The PDK used here is ASAP7 with modified .lib files: the timing, capacitance and power values were changed, while the .lef, .gds and wire RC files are unchanged. All results below are for the modified .lib, and differ from what the original PDK gives.

==> src/rtl/fetch_ctrl_pkg.sv <==
// Shared CPU package for the instruction fetch controller.
// Holds the fetch FSM state type, the reset PC default and the fetch output payload.
package fetch_ctrl_pkg;

   localparam int unsigned XLEN = 32;
   localparam logic [XLEN-1:0] RESET_PC_DEFAULT = 32'h0000_3000;

   typedef enum logic [1:0] {
      S_IDLE = 2'd0,
      S_REQ  = 2'd1,
      S_OUT  = 2'd2,
      S_HALT = 2'd3
   } fetch_state_e;

   // Instruction word handed to decode together with its address
   typedef struct packed {
      logic [XLEN-1:0] instr;
      logic [XLEN-1:0] pc;
   } fetch_pkt_t;

   // Word-align an address by clearing the byte offset
   function automatic logic [XLEN-1:0] align_word(input logic [XLEN-1:0] addr);
      return {addr[XLEN-1:2], 2'b00};
   endfunction

endpackage

==> src/rtl/fetch_ctrl_if.sv <==
// Instruction-memory request/acknowledge bus between fetch (master) and memory (slave).
interface fetch_ctrl_if;
   import fetch_ctrl_pkg::*;

   logic            imem_req;
   logic [XLEN-1:0] imem_addr;
   logic            imem_ack;
   logic [XLEN-1:0] imem_rdata;

   modport master (output imem_req, output imem_addr, input imem_ack, input imem_rdata);
   modport slave  (input imem_req, input imem_addr, output imem_ack, output imem_rdata);

endinterface

==> src/rtl/fetch_ctrl.sv <==
// Instruction fetch controller: one outstanding memory request, redirect/kill handling.
// Optional FETCH_ALIGN_CHECK_EN: misaligned redirect targets halt fetch instead of being word-aligned.
module fetch_ctrl
   import fetch_ctrl_pkg::*;
#(
   parameter logic [XLEN-1:0] RESET_PC = RESET_PC_DEFAULT
) (
   input  logic            clk,
   input  logic            rst_n,
   fetch_ctrl_if.master    imem,
   input  logic            redir_valid,
   input  logic [XLEN-1:0] redir_target,
   output logic            if_valid,
   input  logic            if_ready,
   output logic [XLEN-1:0] if_instr,
   output logic [XLEN-1:0] if_pc,
   output logic [XLEN-1:0] pc,
   output logic            exc_misalign
);

   fetch_state_e    state_q, state_d;
   logic [XLEN-1:0] pc_q, pc_d;
   logic [XLEN-1:0] pend_q, pend_d;
   fetch_pkt_t      pkt_q, pkt_d;
   logic            kill_q, kill_d;
   logic            exc_q, exc_d;
   logic            req_q, req_d;
   logic            valid_q, valid_d;

   logic [XLEN-1:0] tgt_c;
   logic            fatal_c;

`ifdef FETCH_ALIGN_CHECK_EN
   assign tgt_c   = redir_target;
   assign fatal_c = redir_valid && (redir_target[1:0] != 2'b00);
`else
   assign tgt_c   = align_word(redir_target);
   assign fatal_c = 1'b0;
`endif

   // Next-state and datapath updates
   always_comb begin
      state_d = state_q;
      pc_d    = pc_q;
      pend_d  = pend_q;
      pkt_d   = pkt_q;
      kill_d  = kill_q;
      exc_d   = exc_q;
      unique case (state_q)
         S_IDLE: state_d = S_REQ;
         S_REQ: begin
            if (fatal_c) begin
               exc_d   = 1'b1;
               kill_d  = 1'b0;
               state_d = S_HALT;
            end else if (imem.imem_ack) begin
               if (kill_q || redir_valid) begin
                  // Returned word belongs to the squashed path
                  pc_d   = redir_valid ? tgt_c : pend_q;
                  kill_d = 1'b0;
               end else begin
                  pkt_d   = '{instr: imem.imem_rdata, pc: pc_q};
                  state_d = S_OUT;
               end
            end else if (redir_valid) begin
               kill_d = 1'b1;
               pend_d = tgt_c;
            end
         end
         S_OUT: begin
            if (fatal_c) begin
               exc_d   = 1'b1;
               state_d = S_HALT;
            end else if (redir_valid) begin
               pc_d    = tgt_c;
               state_d = S_REQ;
            end else if (if_ready) begin
               pc_d    = pc_q + XLEN'(4);
               state_d = S_REQ;
            end
         end
`ifdef FETCH_ALIGN_CHECK_EN
         S_HALT: state_d = S_HALT;
`endif
         default: state_d = S_IDLE;
      endcase
      req_d   = (state_d == S_REQ);
      valid_d = (state_d == S_OUT);
   end

   always_ff @(posedge clk or negedge rst_n) begin
      if (!rst_n) begin
         state_q <= S_IDLE;
         pc_q    <= RESET_PC;
         pend_q  <= '0;
         pkt_q   <= '{instr: '0, pc: RESET_PC};
         kill_q  <= 1'b0;
         exc_q   <= 1'b0;
         req_q   <= 1'b0;
         valid_q <= 1'b0;
      end else begin
         state_q <= state_d;
         pc_q    <= pc_d;
         pend_q  <= pend_d;
         pkt_q   <= pkt_d;
         kill_q  <= kill_d;
         exc_q   <= exc_d;
         req_q   <= req_d;
         valid_q <= valid_d;
      end
   end

   assign imem.imem_req  = req_q;
   assign imem.imem_addr = pc_q;
   assign if_valid       = valid_q;
   assign if_instr       = pkt_q.instr;
   assign if_pc          = pkt_q.pc;
   assign pc             = pc_q;
   assign exc_misalign   = exc_q;

endmodule

==> src/flat_wrapper.sv <==
// flat-port wrapper written by rule: the top's interface ports become plain ports
module fetch_ctrl_flat import fetch_ctrl_pkg::*;
#(
   parameter logic [XLEN-1:0] RESET_PC = RESET_PC_DEFAULT
)
  (clk, rst_n, redir_valid, redir_target, if_valid, if_ready, if_instr, if_pc, pc, exc_misalign, imem_imem_req, imem_imem_addr, imem_imem_ack, imem_imem_rdata);
  fetch_ctrl_if imem_i ();
  input  logic clk;
  input  logic rst_n;
  input  logic redir_valid;
  input  logic [XLEN-1:0] redir_target;
  output logic if_valid;
  input  logic if_ready;
  output logic [XLEN-1:0] if_instr;
  output logic [XLEN-1:0] if_pc;
  output logic [XLEN-1:0] pc;
  output logic exc_misalign;
  output wire logic [$bits(imem_i.imem_req)-1:0] imem_imem_req;
  output wire logic [$bits(imem_i.imem_addr)-1:0] imem_imem_addr;
  input wire logic [$bits(imem_i.imem_ack)-1:0] imem_imem_ack;
  input wire logic [$bits(imem_i.imem_rdata)-1:0] imem_imem_rdata;
  assign imem_imem_req = imem_i.imem_req;
  assign imem_imem_addr = imem_i.imem_addr;
  assign imem_i.imem_ack = imem_imem_ack;
  assign imem_i.imem_rdata = imem_imem_rdata;
  fetch_ctrl #(.RESET_PC(RESET_PC)) u_core (.clk(clk), .rst_n(rst_n), .imem(imem_i), .redir_valid(redir_valid), .redir_target(redir_target), .if_valid(if_valid), .if_ready(if_ready), .if_instr(if_instr), .if_pc(if_pc), .pc(pc), .exc_misalign(exc_misalign));
endmodule
==> config.mk <==
export PLATFORM = asap7
export DESIGN_NAME = fetch_ctrl_flat
export DESIGN_NICKNAME = d
export VERILOG_FILES = /design/src/rtl/fetch_ctrl_pkg.sv /design/src/rtl/fetch_ctrl_if.sv /design/src/rtl/fetch_ctrl.sv /design/src/flat_wrapper.sv
export SDC_FILE = /design/constraint.sdc
export NUM_CORES = 1
export LEC_CHECK = 0
export BUFFER_PORTS_ARGS = -buffer_cell BUFx4_ASAP7_75t_R
export CAP_MARGIN = 5
export CORE_UTILIZATION = 50
export CORNER = TC
export DETAILED_ROUTE_END_ITERATION = 12
export PLACE_DENSITY = 0.79
export SYNTH_ARGS = -nofsm -noshare
export SYNTH_HDL_FRONTEND = slang
export SYNTH_SLANG_ARGS = --single-unit
export TC_NLDM_LIB_FILES = /design/modified/asap7sc7p5t_AO_RVT_TT_nldm_211120.lib /design/modified/asap7sc7p5t_INVBUF_RVT_TT_nldm_220122.lib /design/modified/asap7sc7p5t_OA_RVT_TT_nldm_211120.lib /design/modified/asap7sc7p5t_SIMPLE_RVT_TT_nldm_211120.lib /design/modified/asap7sc7p5t_SEQ_RVT_TT_nldm_220123.lib
==> constraint.sdc <==
# times in ps, capacitances in fF
create_clock -name clk -period 341 [get_ports clk]
set_input_delay 0 -clock clk [delete_from_list [all_inputs] [get_ports clk]]
set_output_delay 0 -clock clk [all_outputs]
set_load 0.5 [all_outputs]
==> asap7_excerpts/config.mk <==
# Some lines of asap7/config.mk
# A value set with ?= is a default, which the design's own settings replace.
export DONT_USE_CELLS          = *x1p*_ASAP7* *xp*_ASAP7*
export DONT_USE_CELLS          += SDF* ICG*
export MIN_ROUTING_LAYER       ?= M2
export MIN_CLK_ROUTING_LAYER   ?= M4
export MAX_ROUTING_LAYER       ?= M7
==> asap7_excerpts/tech.lef <==
# Some lines of asap7/lef/asap7_tech_1x_201209.lef
LAYER M1
  TYPE ROUTING ;
  DIRECTION VERTICAL ;
  PITCH 0.036 ;
  WIDTH 0.018 ;
END M1
LAYER M2
  TYPE ROUTING ;
  DIRECTION HORIZONTAL ;
  WIDTH 0.018 ;
  PITCH 0.045 0.036 ;
END M2
LAYER M3
  TYPE ROUTING ;
  DIRECTION VERTICAL ;
  PITCH 0.036 ;
  WIDTH 0.018 ;
END M3
LAYER M4
  TYPE ROUTING ;
  DIRECTION HORIZONTAL ;
  PITCH 0.048 ;
  WIDTH 0.024 ;
END M4
LAYER M5
  TYPE ROUTING ;
  DIRECTION VERTICAL ;
  PITCH 0.048 ;
  WIDTH 0.024 ;
END M5
LAYER M6
  TYPE ROUTING ;
  DIRECTION HORIZONTAL ;
  PITCH 0.064 ;
  WIDTH 0.032 ;
END M6
LAYER M7
  TYPE ROUTING ;
  DIRECTION VERTICAL ;
  PITCH 0.064 ;
  WIDTH 0.032 ;
  TYPE ROUTING ;
  DIRECTION VERTICAL ;
END M7
# Some lines of asap7/lef/asap7sc7p5t_28_R_1x_220121a.lef
SITE asap7sc7p5t
  CLASS CORE ;
  SIZE 0.054 BY 0.270 ;
END asap7sc7p5t
==> asap7_excerpts/setRC.tcl <==
# Some lines of asap7/setRC.tcl
# Resistance in kohm and capacitance in fF, per um of wire. Final timing uses extracted values instead.
set_layer_rc -layer M2 -resistance 4.62311E-02 -capacitance 1.84542E-01
set_layer_rc -layer M3 -resistance 3.63251E-02 -capacitance 1.53955E-01
set_layer_rc -layer M4 -resistance 2.03083E-02 -capacitance 1.89434E-01
set_layer_rc -layer M5 -resistance 1.93005E-02 -capacitance 1.71593E-01
set_layer_rc -layer M6 -resistance 1.18619E-02 -capacitance 1.76146E-01
set_layer_rc -layer M7 -resistance 1.25311E-02 -capacitance 1.47030E-01
set_wire_rc -signal -resistance 3.23151E-02 -capacitance 1.73323E-01
set_wire_rc -clock -resistance 5.13971E-02 -capacitance 1.44549E-01
==> asap7_excerpts/modified/cells.lib <==
/* modified .lib (not the original values) */
/* Excerpt of the modified library that the flow read. It holds, for a selection of cell families,
   the type with the most instances after synthesis (run 1). It also covers part of the worst setup
   path after synthesis (run 1). Delay tables are given for some arcs of that path, cut to the rows
   and columns near its slews and loads. Of an arc's conditions, only those that set its delay on
   the path are kept. The other tables are samples, cut to their first index points. Units and
   nominal conditions, the same in each file, are given once. Other cells, attributes and tables are
   omitted. */
/* /design/modified/asap7sc7p5t_AO_RVT_TT_nldm_211120.lib (modified) */
library (asap7sc7p5t_AO_RVT_TT_nldm_211120) {
  delay_model : table_lookup;
  capacitive_load_unit (1,ff);
  leakage_power_unit : "1pW";
  time_unit : "1ps";
  voltage_unit : "1V";
  nom_voltage : 0.7;
  lu_table_template (delay_template_7x7_x1) {
    variable_1 : input_net_transition;
    variable_2 : total_output_net_capacitance;
  }
  power_lut_template (power_template_7x7_x1) {
    variable_1 : input_transition_time;
    variable_2 : total_output_net_capacitance;
  }
  cell (AO21x1_ASAP7_75t_R) {
    area : 0.08748;
    leakage_power () {
      value : 152.88;
    }
    pin (Y) {
      direction : output;
      function : "(A1 * A2) + (B)";
      timing () {
        related_pin : "A1";
        timing_sense : positive_unate;
        timing_type : combinational;
        cell_rise (delay_template_7x7_x1) {
          index_1 ("5, 10, 20");
          index_2 ("0.72, 1.44");
          values ( \
            "24.5696, 29.392", \
            "26.2022, 31.0222", \
            "29.201, 34.0262" \
          );
        }
      }
      internal_power () {
        related_pin : "B";
        when : "(!A1 * !A2)";
        rise_power (power_template_7x7_x1) {
          index_1 ("5, 10");
          index_2 ("0.72, 1.44");
          values ( \
            "0.117244, 0.121946", \
            "0.112418, 0.116855" \
          );
        }
      }
    }
    pin (A1) {
      direction : input;
      capacitance : 0.405898;
      rise_capacitance : 0.405898;
      fall_capacitance : 0.39966;
    }
    pin (A2) {
      direction : input;
      capacitance : 0.416115;
      rise_capacitance : 0.416115;
      fall_capacitance : 0.415815;
    }
    pin (B) {
      direction : input;
      capacitance : 0.416638;
      rise_capacitance : 0.412092;
      fall_capacitance : 0.416638;
    }
  }
}
/* /design/modified/asap7sc7p5t_INVBUF_RVT_TT_nldm_220122.lib (modified) */
library (asap7sc7p5t_INVBUF_RVT_TT_nldm_211120) {
  lu_table_template (delay_template_7x7_x1) {
    variable_1 : input_net_transition;
    variable_2 : total_output_net_capacitance;
  }
  power_lut_template (power_template_7x7_x1) {
    variable_1 : input_transition_time;
    variable_2 : total_output_net_capacitance;
  }
  cell (BUFx2_ASAP7_75t_R) {
    area : 0.0729;
    leakage_power () {
      value : 189.632;
    }
    pin (Y) {
      direction : output;
      function : "A";
      timing () {
        related_pin : "A";
        timing_sense : positive_unate;
        timing_type : combinational;
        cell_rise (delay_template_7x7_x1) {
          index_1 ("5, 10");
          index_2 ("1.44, 2.88");
          values ( \
            "20.2241, 24.1837", \
            "22.3471, 26.2235" \
          );
        }
      }
      internal_power () {
        related_pin : "A";
        rise_power (power_template_7x7_x1) {
          index_1 ("5, 10, 20");
          index_2 ("1.44, 2.88, 5.76");
          values ( \
            "0.26069, 0.273156, 0.284413", \
            "0.255222, 0.266653, 0.279402", \
            "0.243842, 0.251139, 0.259325" \
          );
        }
      }
    }
    pin (A) {
      direction : input;
      capacitance : 0.512908;
      rise_capacitance : 0.512908;
      fall_capacitance : 0.512861;
    }
  }
  cell (INVx1_ASAP7_75t_R) {
    area : 0.04374;
    leakage_power () {
      value : 41.9502;
    }
    pin (Y) {
      direction : output;
      function : "!A";
      timing () {
        related_pin : "A";
        timing_sense : negative_unate;
        timing_type : combinational;
        cell_rise (delay_template_7x7_x1) {
          index_1 ("5, 10");
          index_2 ("0.72, 1.44, 2.88");
          values ( \
            "6.69994, 9.54601, 15.1082", \
            "8.43838, 11.2674, 16.7935" \
          );
        }
      }
    }
    pin (A) {
      direction : input;
      capacitance : 0.570334;
      rise_capacitance : 0.570334;
      fall_capacitance : 0.570075;
    }
  }
}
/* /design/modified/asap7sc7p5t_OA_RVT_TT_nldm_211120.lib (modified) */
library (asap7sc7p5t_OA_RVT_TT_nldm_211120) {
  lu_table_template (delay_template_7x7_x1) {
    variable_1 : input_net_transition;
    variable_2 : total_output_net_capacitance;
  }
  cell (OA211x2_ASAP7_75t_R) {
    area : 0.11664;
    pin (Y) {
      direction : output;
      function : "(A1 * B * C) + (A2 * B * C)";
      timing () {
        related_pin : "C";
        timing_sense : positive_unate;
        timing_type : combinational;
        when : "(A1 * A2 * B)";
        cell_fall (delay_template_7x7_x1) {
          index_1 ("5, 10, 20");
          index_2 ("1.44, 2.88");
          values ( \
            "44.777, 49.6834", \
            "46.764, 51.6989", \
            "50.9458, 55.8755" \
          );
        }
      }
    }
    pin (A1) {
      direction : input;
      capacitance : 0.473449;
      rise_capacitance : 0.468629;
      fall_capacitance : 0.473449;
    }
    pin (A2) {
      direction : input;
      capacitance : 0.501401;
      rise_capacitance : 0.501151;
      fall_capacitance : 0.501401;
    }
    pin (B) {
      direction : input;
      capacitance : 0.381998;
      rise_capacitance : 0.381998;
      fall_capacitance : 0.375923;
    }
    pin (C) {
      direction : input;
      capacitance : 0.39232;
      rise_capacitance : 0.39232;
      fall_capacitance : 0.38398;
    }
  }
  cell (OA21x2_ASAP7_75t_R) {
    area : 0.10206;
    leakage_power () {
      value : 204.495;
    }
    pin (Y) {
      direction : output;
      function : "(A1 * B) + (A2 * B)";
    }
    pin (A1) {
      direction : input;
      capacitance : 0.538043;
      rise_capacitance : 0.530731;
      fall_capacitance : 0.538043;
    }
    pin (A2) {
      direction : input;
      capacitance : 0.567344;
      rise_capacitance : 0.566406;
      fall_capacitance : 0.567344;
    }
    pin (B) {
      direction : input;
      capacitance : 0.555474;
      rise_capacitance : 0.555474;
      fall_capacitance : 0.548158;
    }
  }
  cell (OAI22x1_ASAP7_75t_R) {
    area : 0.1458;
    pin (Y) {
      direction : output;
      function : "(!A1 * !A2) + (!B1 * !B2)";
      timing () {
        related_pin : "A2";
        timing_sense : negative_unate;
        timing_type : combinational;
        when : "(!A1 * B1 * !B2)";
        cell_rise (delay_template_7x7_x1) {
          index_1 ("10, 20");
          index_2 ("0.72, 1.44");
          values ( \
            "14.1218, 17.7835", \
            "17.7676, 21.5822" \
          );
        }
      }
    }
    pin (A1) {
      direction : input;
      capacitance : 1.03816;
      rise_capacitance : 1.02259;
      fall_capacitance : 1.03816;
    }
    pin (A2) {
      direction : input;
      capacitance : 1.17195;
      rise_capacitance : 1.17195;
      fall_capacitance : 1.1701;
    }
    pin (B1) {
      direction : input;
      capacitance : 0.949386;
      rise_capacitance : 0.947757;
      fall_capacitance : 0.949386;
    }
    pin (B2) {
      direction : input;
      capacitance : 1.08814;
      rise_capacitance : 1.08814;
      fall_capacitance : 1.07311;
    }
  }
}
/* /design/modified/asap7sc7p5t_SIMPLE_RVT_TT_nldm_211120.lib (modified) */
library (asap7sc7p5t_SIMPLE_RVT_TT_nldm_211120) {
  lu_table_template (delay_template_7x7_x1) {
    variable_1 : input_net_transition;
    variable_2 : total_output_net_capacitance;
  }
  cell (AND2x2_ASAP7_75t_R) {
    area : 0.08748;
    leakage_power () {
      value : 154.28;
    }
    pin (Y) {
      direction : output;
      function : "(A * B)";
      timing () {
        related_pin : "A";
        timing_sense : positive_unate;
        timing_type : combinational;
        cell_rise (delay_template_7x7_x1) {
          index_1 ("5, 10, 20");
          index_2 ("1.44, 2.88, 5.76");
          values ( \
            "22.9573, 27.1906, 34.5455", \
            "24.3883, 28.6088, 35.9921", \
            "27.1157, 31.329, 38.6934" \
          );
        }
      }
    }
    pin (A) {
      direction : input;
      capacitance : 0.488159;
      rise_capacitance : 0.488159;
      fall_capacitance : 0.474804;
    }
    pin (B) {
      direction : input;
      capacitance : 0.531585;
      rise_capacitance : 0.531285;
      fall_capacitance : 0.531585;
    }
  }
  cell (NAND2x1_ASAP7_75t_R) {
    area : 0.08748;
    leakage_power () {
      value : 145.064;
    }
    pin (Y) {
      direction : output;
      function : "(!A) + (!B)";
      timing () {
        related_pin : "A";
        timing_sense : negative_unate;
        timing_type : combinational;
        cell_rise (delay_template_7x7_x1) {
          index_1 ("5, 10");
          index_2 ("0.72, 1.44");
          values ( \
            "10.896, 14.0084", \
            "12.6971, 15.9117" \
          );
        }
      }
    }
    pin (A) {
      direction : input;
      capacitance : 0.851557;
      rise_capacitance : 0.851557;
      fall_capacitance : 0.820415;
    }
    pin (B) {
      direction : input;
      capacitance : 0.851685;
      rise_capacitance : 0.850405;
      fall_capacitance : 0.851685;
    }
  }
  cell (NOR2x1_ASAP7_75t_R) {
    area : 0.08748;
    leakage_power () {
      value : 104.22;
    }
    pin (Y) {
      direction : output;
      function : "(!A * !B)";
      timing () {
        related_pin : "A";
        timing_sense : negative_unate;
        timing_type : combinational;
        cell_rise (delay_template_7x7_x1) {
          index_1 ("5, 10, 20");
          index_2 ("0.72, 1.44");
          values ( \
            "9.59102, 12.4904", \
            "11.1448, 14.0671", \
            "13.6119, 16.8636" \
          );
        }
      }
    }
    pin (A) {
      direction : input;
      capacitance : 0.761034;
      rise_capacitance : 0.732445;
      fall_capacitance : 0.761034;
    }
    pin (B) {
      direction : input;
      capacitance : 0.773057;
      rise_capacitance : 0.773057;
      fall_capacitance : 0.77118;
    }
  }
  cell (OR3x1_ASAP7_75t_R) {
    area : 0.08748;
    leakage_power () {
      value : 85.9443;
    }
    pin (Y) {
      direction : output;
      function : "(A) + (B) + (C)";
    }
    pin (A) {
      direction : input;
      capacitance : 0.520528;
      rise_capacitance : 0.520528;
      fall_capacitance : 0.518683;
    }
    pin (B) {
      direction : input;
      capacitance : 0.486695;
      rise_capacitance : 0.476734;
      fall_capacitance : 0.486695;
    }
    pin (C) {
      direction : input;
      capacitance : 0.486946;
      rise_capacitance : 0.476056;
      fall_capacitance : 0.486946;
    }
  }
  cell (OR5x1_ASAP7_75t_R) {
    area : 0.11664;
    pin (Y) {
      direction : output;
      function : "(A) + (B) + (C) + (D) + (E)";
      timing () {
        related_pin : "C";
        timing_sense : positive_unate;
        timing_type : combinational;
        cell_fall (delay_template_7x7_x1) {
          index_1 ("20, 40");
          index_2 ("0.72, 1.44");
          values ( \
            "61.3952, 67.4294", \
            "66.5298, 72.5961" \
          );
        }
      }
    }
    pin (A) {
      direction : input;
      capacitance : 0.454662;
      rise_capacitance : 0.454662;
      fall_capacitance : 0.453461;
    }
    pin (B) {
      direction : input;
      capacitance : 0.413307;
      rise_capacitance : 0.403177;
      fall_capacitance : 0.413307;
    }
    pin (C) {
      direction : input;
      capacitance : 0.411845;
      rise_capacitance : 0.401425;
      fall_capacitance : 0.411845;
    }
    pin (D) {
      direction : input;
      capacitance : 0.4124;
      rise_capacitance : 0.402196;
      fall_capacitance : 0.4124;
    }
    pin (E) {
      direction : input;
      capacitance : 0.445231;
      rise_capacitance : 0.434288;
      fall_capacitance : 0.445231;
    }
  }
  cell (TIEHIx1_ASAP7_75t_R) {
    area : 0.04374;
    leakage_power () {
      value : 1.27141;
    }
    pin (H) {
      direction : output;
      function : "1";
    }
  }
}
/* /design/modified/asap7sc7p5t_SEQ_RVT_TT_nldm_220123.lib (modified) */
library (asap7sc7p5t_SEQ_RVT_TT_nldm_220123) {
  lu_table_template (delay_template_7x7) {
    variable_1 : input_net_transition;
    variable_2 : total_output_net_capacitance;
  }
  power_lut_template (passive_power_template_7x1) {
    variable_1 : input_transition_time;
  }
  cell (DFFASRHQNx1_ASAP7_75t_R) {
    area : 0.37908;
    leakage_power () {
      value : 378.007;
    }
    pin (QN) {
      direction : output;
      function : "IQN";
      timing () {
        related_pin : "CLK";
        timing_sense : non_unate;
        timing_type : rising_edge;
        cell_fall (delay_template_7x7) {
          index_1 ("5, 10");
          index_2 ("2.88, 5.76, 11.52");
          values ( \
            "81.3315, 97.5808, 123.735", \
            "83.4239, 99.6731, 125.833" \
          );
        }
      }
    }
    pin (CLK) {
      direction : input;
      capacitance : 0.421238;
      rise_capacitance : 0.421238;
      fall_capacitance : 0.419597;
      internal_power () {
        when : "(!D * !RESETN * !SETN * !QN)";
        rise_power (passive_power_template_7x1) {
          index_1 ("5, 10");
          values ( \
            "0.475285, 0.470112" \
          );
        }
      }
    }
    pin (D) {
      direction : input;
      capacitance : 0.511128;
      rise_capacitance : 0.511128;
      fall_capacitance : 0.508467;
    }
    pin (RESETN) {
      direction : input;
      capacitance : 0.673209;
      rise_capacitance : 0.673209;
      fall_capacitance : 0.670965;
    }
    pin (SETN) {
      direction : input;
      capacitance : 0.9823;
      rise_capacitance : 0.980288;
      fall_capacitance : 0.9823;
    }
    ff (IQN,IQNN) {
      clear : "!SETN";
      clocked_on : "CLK";
      next_state : "!D";
      preset : "!RESETN";
    }
  }
}
(results with the modified .lib)
* After elaboration in Yosys (flattened, before gate mapping)
Index checks and enable logic that the tools add are counted.
Storage, ports and cells: bits in latches 0, memories kept 0, output and inout port bits 131, memory bits (writable) 0, register bits 133, bits in read-only memories 0
Operators by class: muxes and demuxes 14, eq/ne operators 8, add/subtract/negate cells 1, reductions and logical operators 8, $lt $le $gt $ge 0, div/mod/pow operators 0, shift-type cells 0, bitwise operators 2, multiply operators 0
Operators by type and width (count):
- 32-bit two-way mux | 5
- 32-bit one-hot mux with 2 select lines | 1
- 32-bit by 3-bit adder with 32-bit output, second input constant | 1
- 2-bit two-way mux | 4
- 2-bit one-hot mux with 3 select lines | 1
- 3-bit AND reduction | 2
- 2-bit by 1-bit equality test with 1-bit output, second input constant | 2
- 2-bit equality test, second input constant | 2
- 2-bit by 1-bit inequality test with 1-bit output, second input constant | 2
- 4-bit AND reduction | 1
- 2-bit nonzero test | 2
- 1-bit two-way mux | 3
- 3-bit inequality test, second input constant | 1
- 2-bit logical NOT | 1
- 2-bit inequality test, second input constant | 1
- 1-bit inverter | 2
- 2-bit AND reduction | 1
- 1-bit logical OR | 1

* Logic depth before layout (Yosys ltp)
Gate-level depths: netlist (run 1).
depth in word-level cells 5, mapped depth 9, mapped depth without buffers 5

* Least setup slack after synthesis (run 1)
OpenSTA, ideal clock, no wires.
path type register to register, start point register u_core.pc_q[19], in the netlist u_core.imem.imem_addr[19], end point register u_core.pc_q[30], in the netlist u_core.imem.imem_addr[30], library setup time 29.9 ps, required time 311.1 ps, stages on the path, launching flop included 6, arrival time 356.6 ps, setup slack -45.5 ps, cells stage by stage DFFASRHQNx1 -> OR5x1 -> OR3x1 -> OR5x1 -> OA211x2 -> OAI22x1
On the way: word-level cells in the longest chain between the ends 4
RTL lines:
- start: declaration | line fetch_ctrl.sv:22 | logic [XLEN-1:0] pc_q, pc_d;
- start signal: assignment | line fetch_ctrl.sv:103 | pc_q <= pc_d;
- 32-bit by 3-bit adder with 32-bit output | line fetch_ctrl.sv:78 | pc_d = pc_q + XLEN'(4);
- 32-bit two-way mux | line fetch_ctrl.sv:77 | end else if (if_ready) begin
- 32-bit two-way mux | line fetch_ctrl.sv:74 | end else if (redir_valid) begin
- 32-bit one-hot mux with 2 select lines | line fetch_ctrl.sv:49 | unique case (state_q)
Every way passes these cells. The select of a mux whose other input is x is not followed. A chain may end at the register's enable or synchronous reset.

* Final worst setup path (run 1)
Ends and elaborated chain as after synthesis.

* Cells and area after synthesis (run 1), for the excerpt's cell types
Instances and area:
- BUFx2 | count 142, area 10.352 um^2
- DFFASRHQNx1 | count 131, area 49.659 um^2
- INVx1 | count 103, area 4.505 um^2
- AO21x1 | count 85, area 7.436 um^2
- NOR2x1 | count 63, area 5.511 um^2
- OA21x2 | count 48, area 4.899 um^2
- NAND2x1 | count 43, area 3.762 um^2
- AND2x2 | count 39, area 3.412 um^2
- OR3x1 | count 25, area 2.187 um^2
- OA211x2 | count 10, area 1.166 um^2
- OAI22x1 | count 7, area 1.021 um^2
- OR5x1 | count 2, area 0.233 um^2
- TIEHIx1 | count 1, area 0.044 um^2
- other types (20) | count 106, area 12.787 um^2
- all cells | count 805, area 106.973 um^2

* Slew, load and delay along the worst setup path after synthesis (run 1)
OpenSTA, ideal clock, no wires.
Launch: path type register to register, clock arrival at the launching flip-flop 0.0 ps
Arc by arc:
- DFFASRHQNx1 | timing arc CLK to QN, transitions rise to fall, input slew 0.0 ps, fanout 7, load 4.09 fF, cell delay 86.1 ps, arrival at the output 86.1 ps
- OR5x1 | timing arc B to Y, transitions fall to fall, input slew 55.5 ps, fanout 4, load 2.47 fF, cell delay 80.7 ps, arrival at the output 166.8 ps
- OR3x1 | timing arc C to Y, transitions fall to fall, input slew 38.9 ps, fanout 6, load 3.36 fF, cell delay 61.1 ps, arrival at the output 227.9 ps
- OR5x1 | timing arc C to Y, transitions fall to fall, input slew 39.6 ps, fanout 1, load 0.38 fF, cell delay 63.6 ps, arrival at the output 291.5 ps
- OA211x2 | timing arc C to Y, transitions fall to fall, input slew 18.3 ps, fanout 1, load 1.17 fF, cell delay 49.3 ps, arrival at the output 340.8 ps
- OAI22x1 | timing arc A2 to Y, transitions fall to rise, input slew 17.7 ps, fanout 1, load 0.51 fF, cell delay 15.8 ps, arrival at the output 356.6 ps
End of the path: arrival time 356.6 ps, required time 311.1 ps, setup slack -45.5 ps

(results with the modified .lib)
==> results of run 1 <==
[timing repair]
item                       CTS  global route
hold endpoints to repair   174             4
hold buffers               220             4
setup endpoints to repair   17            49
gates cloned                 1             0
setup buffers                6             5
pin swaps                   19            15
[where the power goes]
part / switching (mW) / leakage [nW] / internal (mW) / total, mW
sequential: 0.0911 / 29.6 / 1.28 / 1.37
clock: 0.191 / 9.03 / 0.380 / 0.571
combinational: 0.447 / 122 / 0.969 / 1.42
total: 0.730 / 161 / 2.63 / 3.36
[state kept, by name (all words and copies together) (netlist names)]
signal,cells
u_core.state_q,2
u_core.pend_q,32
u_core.if_pc,32
u_core.kill_q,1
u_core.if_instr,32
u_core.imem.imem_addr,32
[layout by cell type, fill, tap and decap left out, types with 10 or more instances in the layout]
cell type	netlist	routed
DFFASRHQNx1	131	131
BUFx4	0	197
OR3x1	25	22
BUFx3	6	68
AND2x2	39	39
BUFx6f	2	17
BUFx10	0	18
AOI22x1	16	16
NOR2x1	63	63
OR4x1	19	19
BUFx2	142	223
OA21x2	48	48
AO21x1	85	85
TIEHIx1	1	131
NAND2x1	43	43
AO22x1	11	11
OA211x2	10	10
INVx1	103	102
[logic make-up (layout without fill, tap and decap cells)]
group	Yosys count	in the layout	share of synthesized area, %
buffers and inverters	254	641	14.7
AO/OA/AOI/OAI	206	206	20.8
AND/OR/NAND/NOR	212	213	18.0
flip-flops	131	131	46.4
other	2	132	0.0818
[stage by stage]
step	setup WS, ps	TNS, ps	hold WS [ps]	power, mW	cell area [um2]
3_5_place_dp	-36.0	-270	27.8	2.72	132
5_1_grt	-46.7	-475	0.0867	3.44	155
4_1_cts	-39.5	-294	0.0385	3.35	154
2_1_floorplan	-40.9	-450	-32.3	2.19	113
3_3_place_gp	-29.6	-203	28.0	2.71	132
6_report	-42.2	-328	2.64	3.36	155
[cells in the mapped netlist, types with 10 or more instances]
| cell | count | area share (%) |
|---|---|---|
| AO21x1 | 85 | 7.0 |
| BUFx2 | 142 | 9.7 |
| NAND2x1 | 43 | 3.5 |
| OR4x1 | 19 | 1.8 |
| OR3x1 | 25 | 2.0 |
| AOI22x1 | 16 | 2.2 |
| AND2x2 | 39 | 3.2 |
| OA211x2 | 10 | 1.1 |
| NOR2x1 | 63 | 5.2 |
| DFFASRHQNx1 | 131 | 46 |
| AO22x1 | 11 | 1.3 |
| INVx1 | 103 | 4.2 |
| OA21x2 | 48 | 4.6 |
[worst max-delay path, cell delays in order, from the launching register on]
cell and delay [ps]:
DFFASRHQNx1 75, OR5x1 85, OR3x1 62, OR5x1 61, OA211x2 50, OAI22x1 17
[cell type report]
type | count | area share, %
Sequential cell | 131 | 32.1
Tap cell | 106 | 2.00
Timing Repair Buffer | 505 | 29.0
Clock inverter | 13 | 0.914
Inverter | 104 | 2.96
Multi-Input combinational cell | 419 | 26.9
Clock buffer | 19 | 2.44
Tie cell | 132 | 3.73
[metal layers]
layer,global-route usage (%),up-vias,routed length [um]
M1,-,3422,-
M5,3.99,2,123
M2,27.2,4845,897
M4,3.07,149,346
M3,25.0,757,1410
M6,0,0,1
M7,0,-,0
[worst max-delay path by stage]
stage          cells after the start                        end  slack, ps
2_1_floorplan                      8  u_core.imem.imem_addr[18]        -41
3_3_place_gp                       5  u_core.imem.imem_addr[30]        -30
3_5_place_dp                       5  u_core.imem.imem_addr[30]        -36
4_1_cts                            5  u_core.imem.imem_addr[30]        -40
5_1_grt                            5  u_core.imem.imem_addr[30]        -47
6_report                           5  u_core.imem.imem_addr[30]        -42
==> flow_summary.ini, run 1 <==
[drt]
drc = 0
vias_per_cell = 6.42
ant_nets = 0
vias = 9175
routed_wl_um = 2780
first_pass_iters = 4
wire_per_inst_um = 1.94
drt_iter0_markers = 248

[worst_setup_path]
cp-end-kind = flip-flop
reg2reg_depth = 5
path_max_fanout = 5
r2r_slack_ps = -42
crit_type = reg2reg
startpoint_type = flip-flop
regToRegStartpoint = u_core.imem.imem_addr[19]
required_ps = 409
arrival_ps = 451
r2r-end = u_core.imem.imem_addr[30]
startpoint = u_core.imem.imem_addr[19]

[timing]
min_period_over_period_pct = 112
tightest_slew_ps = 108
worst_slack_ps = -42.2
slew_viol_final = 0
final_hold_viol_count = 0
rsz0062_at_grt = true
skew_ps = 9.34
fmax_ghz = 2.61
relSlewSlack_pct = 66.4
setup_viol = 17
fin_crit_ps = 383

[floorplanning]
rows = 53
die_x_um = 16.6
start_util_pct = 51.3
die-area_um2 = 276
pin_count = 200
die_h_um = 16.6
coreArea_um2 = 209

[yosys]
avgSynthCellArea_um2 = 0.133
synth_ff_type = DFFASRHQNx1
yosysWarnings = 1
ys_seq_area_share_pct = 46.4
synthArstFlopShare_pct = 100
synth_cell_types = 33
ys_ff_latch = 131
synth_cells = 805
syn_area_um2 = 107

[grt]
grt.total_usage_pct = 12.1
overflow = 0
grt_pass1_vias = 8470
grt_max_degree = 54
grt_pass1_wl_um = 4320

[worst_hold_path]
holdPathStages = 5
hp-start = redir_target[20]
holdPathEnd = u_core.pend_q[20]
hold_class = in2reg

[finish]
syn_to_final_growth_pct = 44.7
drive_gt1_share_pct = 49.1
register_area_um2 = 49.7
fill_cells = 888
layout.cells.non_filler = 1429
multi_input_area_um2 = 41.7
antenna_cells = 0
final_core_util_pct = 74.2
nets = 1379

[pwr]
irDropWorstVdd_v = 0.00815
p_leak_nw = 161
powerDensity_nw_per_um2 = 21700

[outcome]
status = complete, but fails checks
violations = negative setup slack

[clock_tree]
root_buffer = BUFx4
cts.path.max_buffers = 2
htree_num_levels = 4
numCtsBuffers = 17
cts_sinks = 131
path_clk_slew_ps = 18
clock_latency_ps = 102
cts_tree = built

[place]
dp_hpwl_um = 1840
dp.cells = 1161
gp_congestion = 0.565
place.port_buffers = 196

[flow_run]
maxCapViolCount = 0
No activity file was read; power rests on OpenSTA's default activity.
==> run 2: changes to the inputs <==
Settings changed: SKIP_CTS_REPAIR_TIMING set to 1.
(results with the modified .lib)
==> flow_summary.ini, run 2 (synthesis gave the netlist of run 1 again) <==
[floorplanning]
pin_count = 200
die-area_um2 = 276
rows = 53
die_x_um = 16.6
coreArea_um2 = 209
start_util_pct = 51.3
die_h_um = 16.6

[worst_setup_path]
required_ps = 409
crit_cells = 5
arrival_ps = 453
reg2reg_depth = 5
critPathMostFrequentCell = OR5x1
path_max_fanout = 6
cp-end-kind = flip-flop
path_buf_inv = 0
path_cells = OR5x1 -> OR3x2 -> OR5x1 -> OA211x2 -> OAI22x1
slowest_stage = OR5x1
path_delay_family = simple AND/OR/NAND/NOR gates
crit_type = reg2reg
startpoint_type = flip-flop
max_stage_delay_ps = 85

[grt]
grt_pass1_wl_um = 3630
grt_pass1_vias = 7099
overflow = 0
grt.total_usage_pct = 10.2
grt_max_degree = 58

[timing]
fin_crit_ps = 386
rsz0062_at_grt = true
slew_viol_final = 0
skew_ps = 8.76
setup_viol = 17
min_period_over_period_pct = 113
final_hold_viol_count = 0
fmax_ghz = 2.59
worst_slack_ps = -44.6
tightest_slew_ps = 95.4
relSlewSlack_pct = 70.2

[drt]
first_pass_iters = 4
m4_wirelength_um = 313
drc = 0
wire_per_inst_um = 1.96
ant_nets = 0
drt_iter0_markers = 244
wl_m2_um = 930
routed_wl_um = 2800
vias_per_cell = 6.48
wl_m3_um = 1430
vias = 9250

[finish]
fill_cells = 887
drive_gt1_share_pct = 49.2
multi_input_area_um2 = 41.8
final_common_cell = BUFx2
antenna_cells = 0
nets = 1378
final_core_util_pct = 74.3
layout_common_cells = BUFx2 (222), BUFx4 (197), DFFASRHQNx1 (131), TIEHIx1 (131), INVx1 (102)
fin_area_um2 = 155
register_area_um2 = 49.7
syn_to_final_growth_pct = 44.8

[clock_tree]
path_clk_slew_ps = 18
cts.path.max_buffers = 2
root_buffer = BUFx4
htree_num_levels = 4
cts_sinks = 131
clock_latency_ps = 101
numCtsBuffers = 17
cts_tree = built

[place]
place_area_um2 = 132
place.port_buffers = 196
dpl_worst_slack_ps = -36.0
gp_congestion = 0.565
dp_hpwl_um = 1840

[pwr]
powerDensity_nw_per_um2 = 21700
irDropWorstVdd_v = 0.00795
p_leak_nw = 161
total_power_mw = 3.36

[outcome]
status = complete, but fails checks
violations = negative setup slack

[worst_hold_path]
hold_class = in2reg
holdPathStages = 5

[flow_run]
maxCapViolCount = 0
-- run 2: cell types whose count changed in the layout (fill, tap and decap cells not counted), sizes merged --
| cell | delta |
|---|---|
| BUF | -1 |
-- run 2: per-layer routing --
| metal | track usage (%) | vias up | part of all wire (%) |
|---|---|---|---|
| M6 | 0 | 0 | 0 |
| M4 | 2.94 | 153 | 11 |
| M5 | 3.93 | 0 | 4.5 |
| M2 | 24.7 | 4930 | 33 |
| M3 | 18.9 | 748 | 51 |
| M7 | 0 | - | 0 |
| M1 | - | 3419 | - |
-- run 2: area by class of cell --
type,instances,share of cell area (%)
multi-input cells,419,27.0
repair buffers,504,28.9
well taps,106,1.99
tie cells,132,3.73
flip-flops and latches,131,32.1
clock buffers,19,2.44
clock inverters,13,0.913
inverters,104,2.95
-- run 2: tightest hold or removal path: cells and delay by family --
kind,cells,cell delay (ps)
buffers and inverters,4,90
AOI/OAI and AO/OA,1,31
-- run 2: worst paths after layout --
| path | start | end | slack [ps] |
|---|---|---|---|
| max in group asynchronous | rst_n | u_core.if_pc[12] | 228 |
| min reg2reg | u_core.pend_q[0] | u_core.imem.imem_addr[0] | 71 |
| max | u_core.imem.imem_addr[19] | u_core.imem.imem_addr[30] | -45 |
| min | redir_target[20] | u_core.pend_q[20] | 3 |
| max reg2reg | u_core.imem.imem_addr[19] | u_core.imem.imem_addr[30] | -45 |
| min in group asynchronous | rst_n | u_core.pend_q[20] | 18 |
-- run 2: metrics by stage --
| step | std cells | hold slack (ps) | setup TNS (ps) |
|---|---|---|---|
| after global routing | 1428 | 0.0913 | -394 |
| after floorplan | 935 | -32.3 | -450 |
| after CTS | 1193 | -82.6 | -373 |
| final | 1428 | 2.73 | -298 |
| after global placement | 1161 | 28.0 | -203 |
| after detailed placement | 1161 | 27.8 | -270 |
-- run 2: power by group --
part           internal, mW  switching [mW]
clock                 0.380           0.192
sequential             1.28          0.0912
combinational         0.969           0.448
==> run 3: changes to the inputs <==
Settings changed: TNS_END_PERCENT set to 30.
(results with the modified .lib)
==> flow_summary.ini, run 3 (synthesis gave the netlist of run 1 again) <==
[outcome]
status = complete, but fails checks
violations = negative setup slack

[worst_setup_path]
startpoint_type = flip-flop
r2r_slack_ps = -31
max_stage_delay_ps = 82
path_max_fanout = 6
regToRegStartpoint = u_core.imem.imem_addr[22]
crit_type = reg2reg
cp-end-kind = flip-flop
slowest_stage = OR5x1
startpoint = u_core.imem.imem_addr[22]
required_ps = 410
arrival_ps = 442
path_cells = OR5x1 -> OR3x2 -> OR5x1 -> OA211x2 -> OAI22x1
critPathMostFrequentCell = OR5x1

[grt]
grt_max_degree = 71
use_m2_pct = 24.5
grt_util_m3_pct = 19.7
use_m4_pct = 3.12
grt_pass1_vias = 7295
overflow = 0
grt.total_usage_pct = 10.4
grt_pass1_wl_um = 3700
grt-busiest-layer = M2

[clock_tree]
clock_latency_ps = 99
cts_tree = built
htree_num_levels = 4
root_buffer = BUFx4
path_clk_slew_ps = 18
cts.path.max_buffers = 2
cts_sinks = 131
numCtsBuffers = 17

[finish]
final_common_cell = BUFx2
nets = 1362
fill_cells = 918
antenna_cells = 0
syn_to_final_growth_pct = 43.7
drive_gt1_share_pct = 48.5
layout.cells.non_filler = 1412
layout_common_cells = BUFx2 (219), BUFx4 (197), DFFASRHQNx1 (131), TIEHIx1 (131), INVx1 (103)

[floorplanning]
die_h_um = 16.6
start_util_pct = 51.3
coreArea_um2 = 209
die_x_um = 16.6
die-area_um2 = 276
pin_count = 200
rows = 53

[timing]
setup_viol = 18
final_hold_viol_count = 0
rsz0062_at_grt = true
slew_viol_final = 0
fmax_ghz = 2.69
skew_ps = 6.46
min_period_over_period_pct = 109
fin_crit_ps = 372
tns_ps = -253
worst_slack_ps = -31.4
tightest_slew_ps = 180
relSlewSlack_pct = 43.6

[worst_hold_path]
hold_class = in2async

[pwr]
powerDensity_nw_per_um2 = 22100
irDropWorstVdd_v = 0.00733
p_leak_nw = 158

[place]
gp_congestion = 0.551
dp.cells = 1157
dp_hpwl_um = 1810
place.port_buffers = 196

[drt]
first_pass_iters = 4
routed_wl_um = 2780
vias_per_cell = 6.49
vias = 9164
ant_nets = 0
drt_iter0_markers = 226
drc = 0
wire_per_inst_um = 1.97

[flow_run]
maxCapViolCount = 0
==> run 3: area by class of cell <==
| type | instances | area (um2) | area share, % |
|---|---|---|---|
| clock inverter | 12 | 1.36 | 0.882 |
| inverter | 104 | 4.56 | 2.97 |
| tie | 132 | 5.77 | 3.76 |
| multi-input combinational | 418 | 41.7 | 27.1 |
| tap | 106 | 3.09 | 2.01 |
| timing repair buffer | 489 | 43.6 | 28.4 |
| sequential | 131 | 49.7 | 32.3 |
| clock buffer | 20 | 3.98 | 2.59 |
==> run 3: routing by layer <==
metal / routed length (um) / vias up
M7: 0 / -
M6: 0 / 0
M5: 116 / 0
M4: 328 / 151
M3: 1410 / 728
M2: 926 / 4901
M1: - / 3384
==> run 3: critical path: cells and delay by family (launching register included) <==
kind               cells  cell delay, ps
DFF                    1              73
AOI/OAI and AO/OA      2              65
and+or+nand+nor        3             204
==> run 3: final timing paths <==
check / end / cells past startpoint
setup / recovery: u_core.imem.imem_addr[30] / 5
hold / removal: u_core.if_pc[14] / 6
setup reg to reg: u_core.imem.imem_addr[30] / 5
hold reg to reg: u_core.imem.imem_addr[0] / 1
max in group asynchronous: u_core.imem.imem_addr[17] / 7
min in group clk: u_core.pend_q[31] / 5
==> run 3: where the power goes <==
group	switching (mW)	internal (mW)
Combinational	0.452	0.982
Clock	0.191	0.397
Sequential	0.0911	1.28
==> run 3: stage by stage <==
stage	utilization (%)	setup slack (ps)	hold WS (ps)	power, mW	area [um2]
6_report	73.7	-31.4	1.69	3.39	154
5_1_grt	73.7	-36.7	-0.120	3.47	154
4_1_cts	65.7	-39.7	-73.2	3.30	137
3_5_place_dp	63.2	-31.8	34.8	2.73	132
3_3_place_gp	63.2	-28.7	33.8	2.71	132
2_1_floorplan	-	-41.0	-32.3	2.18	113
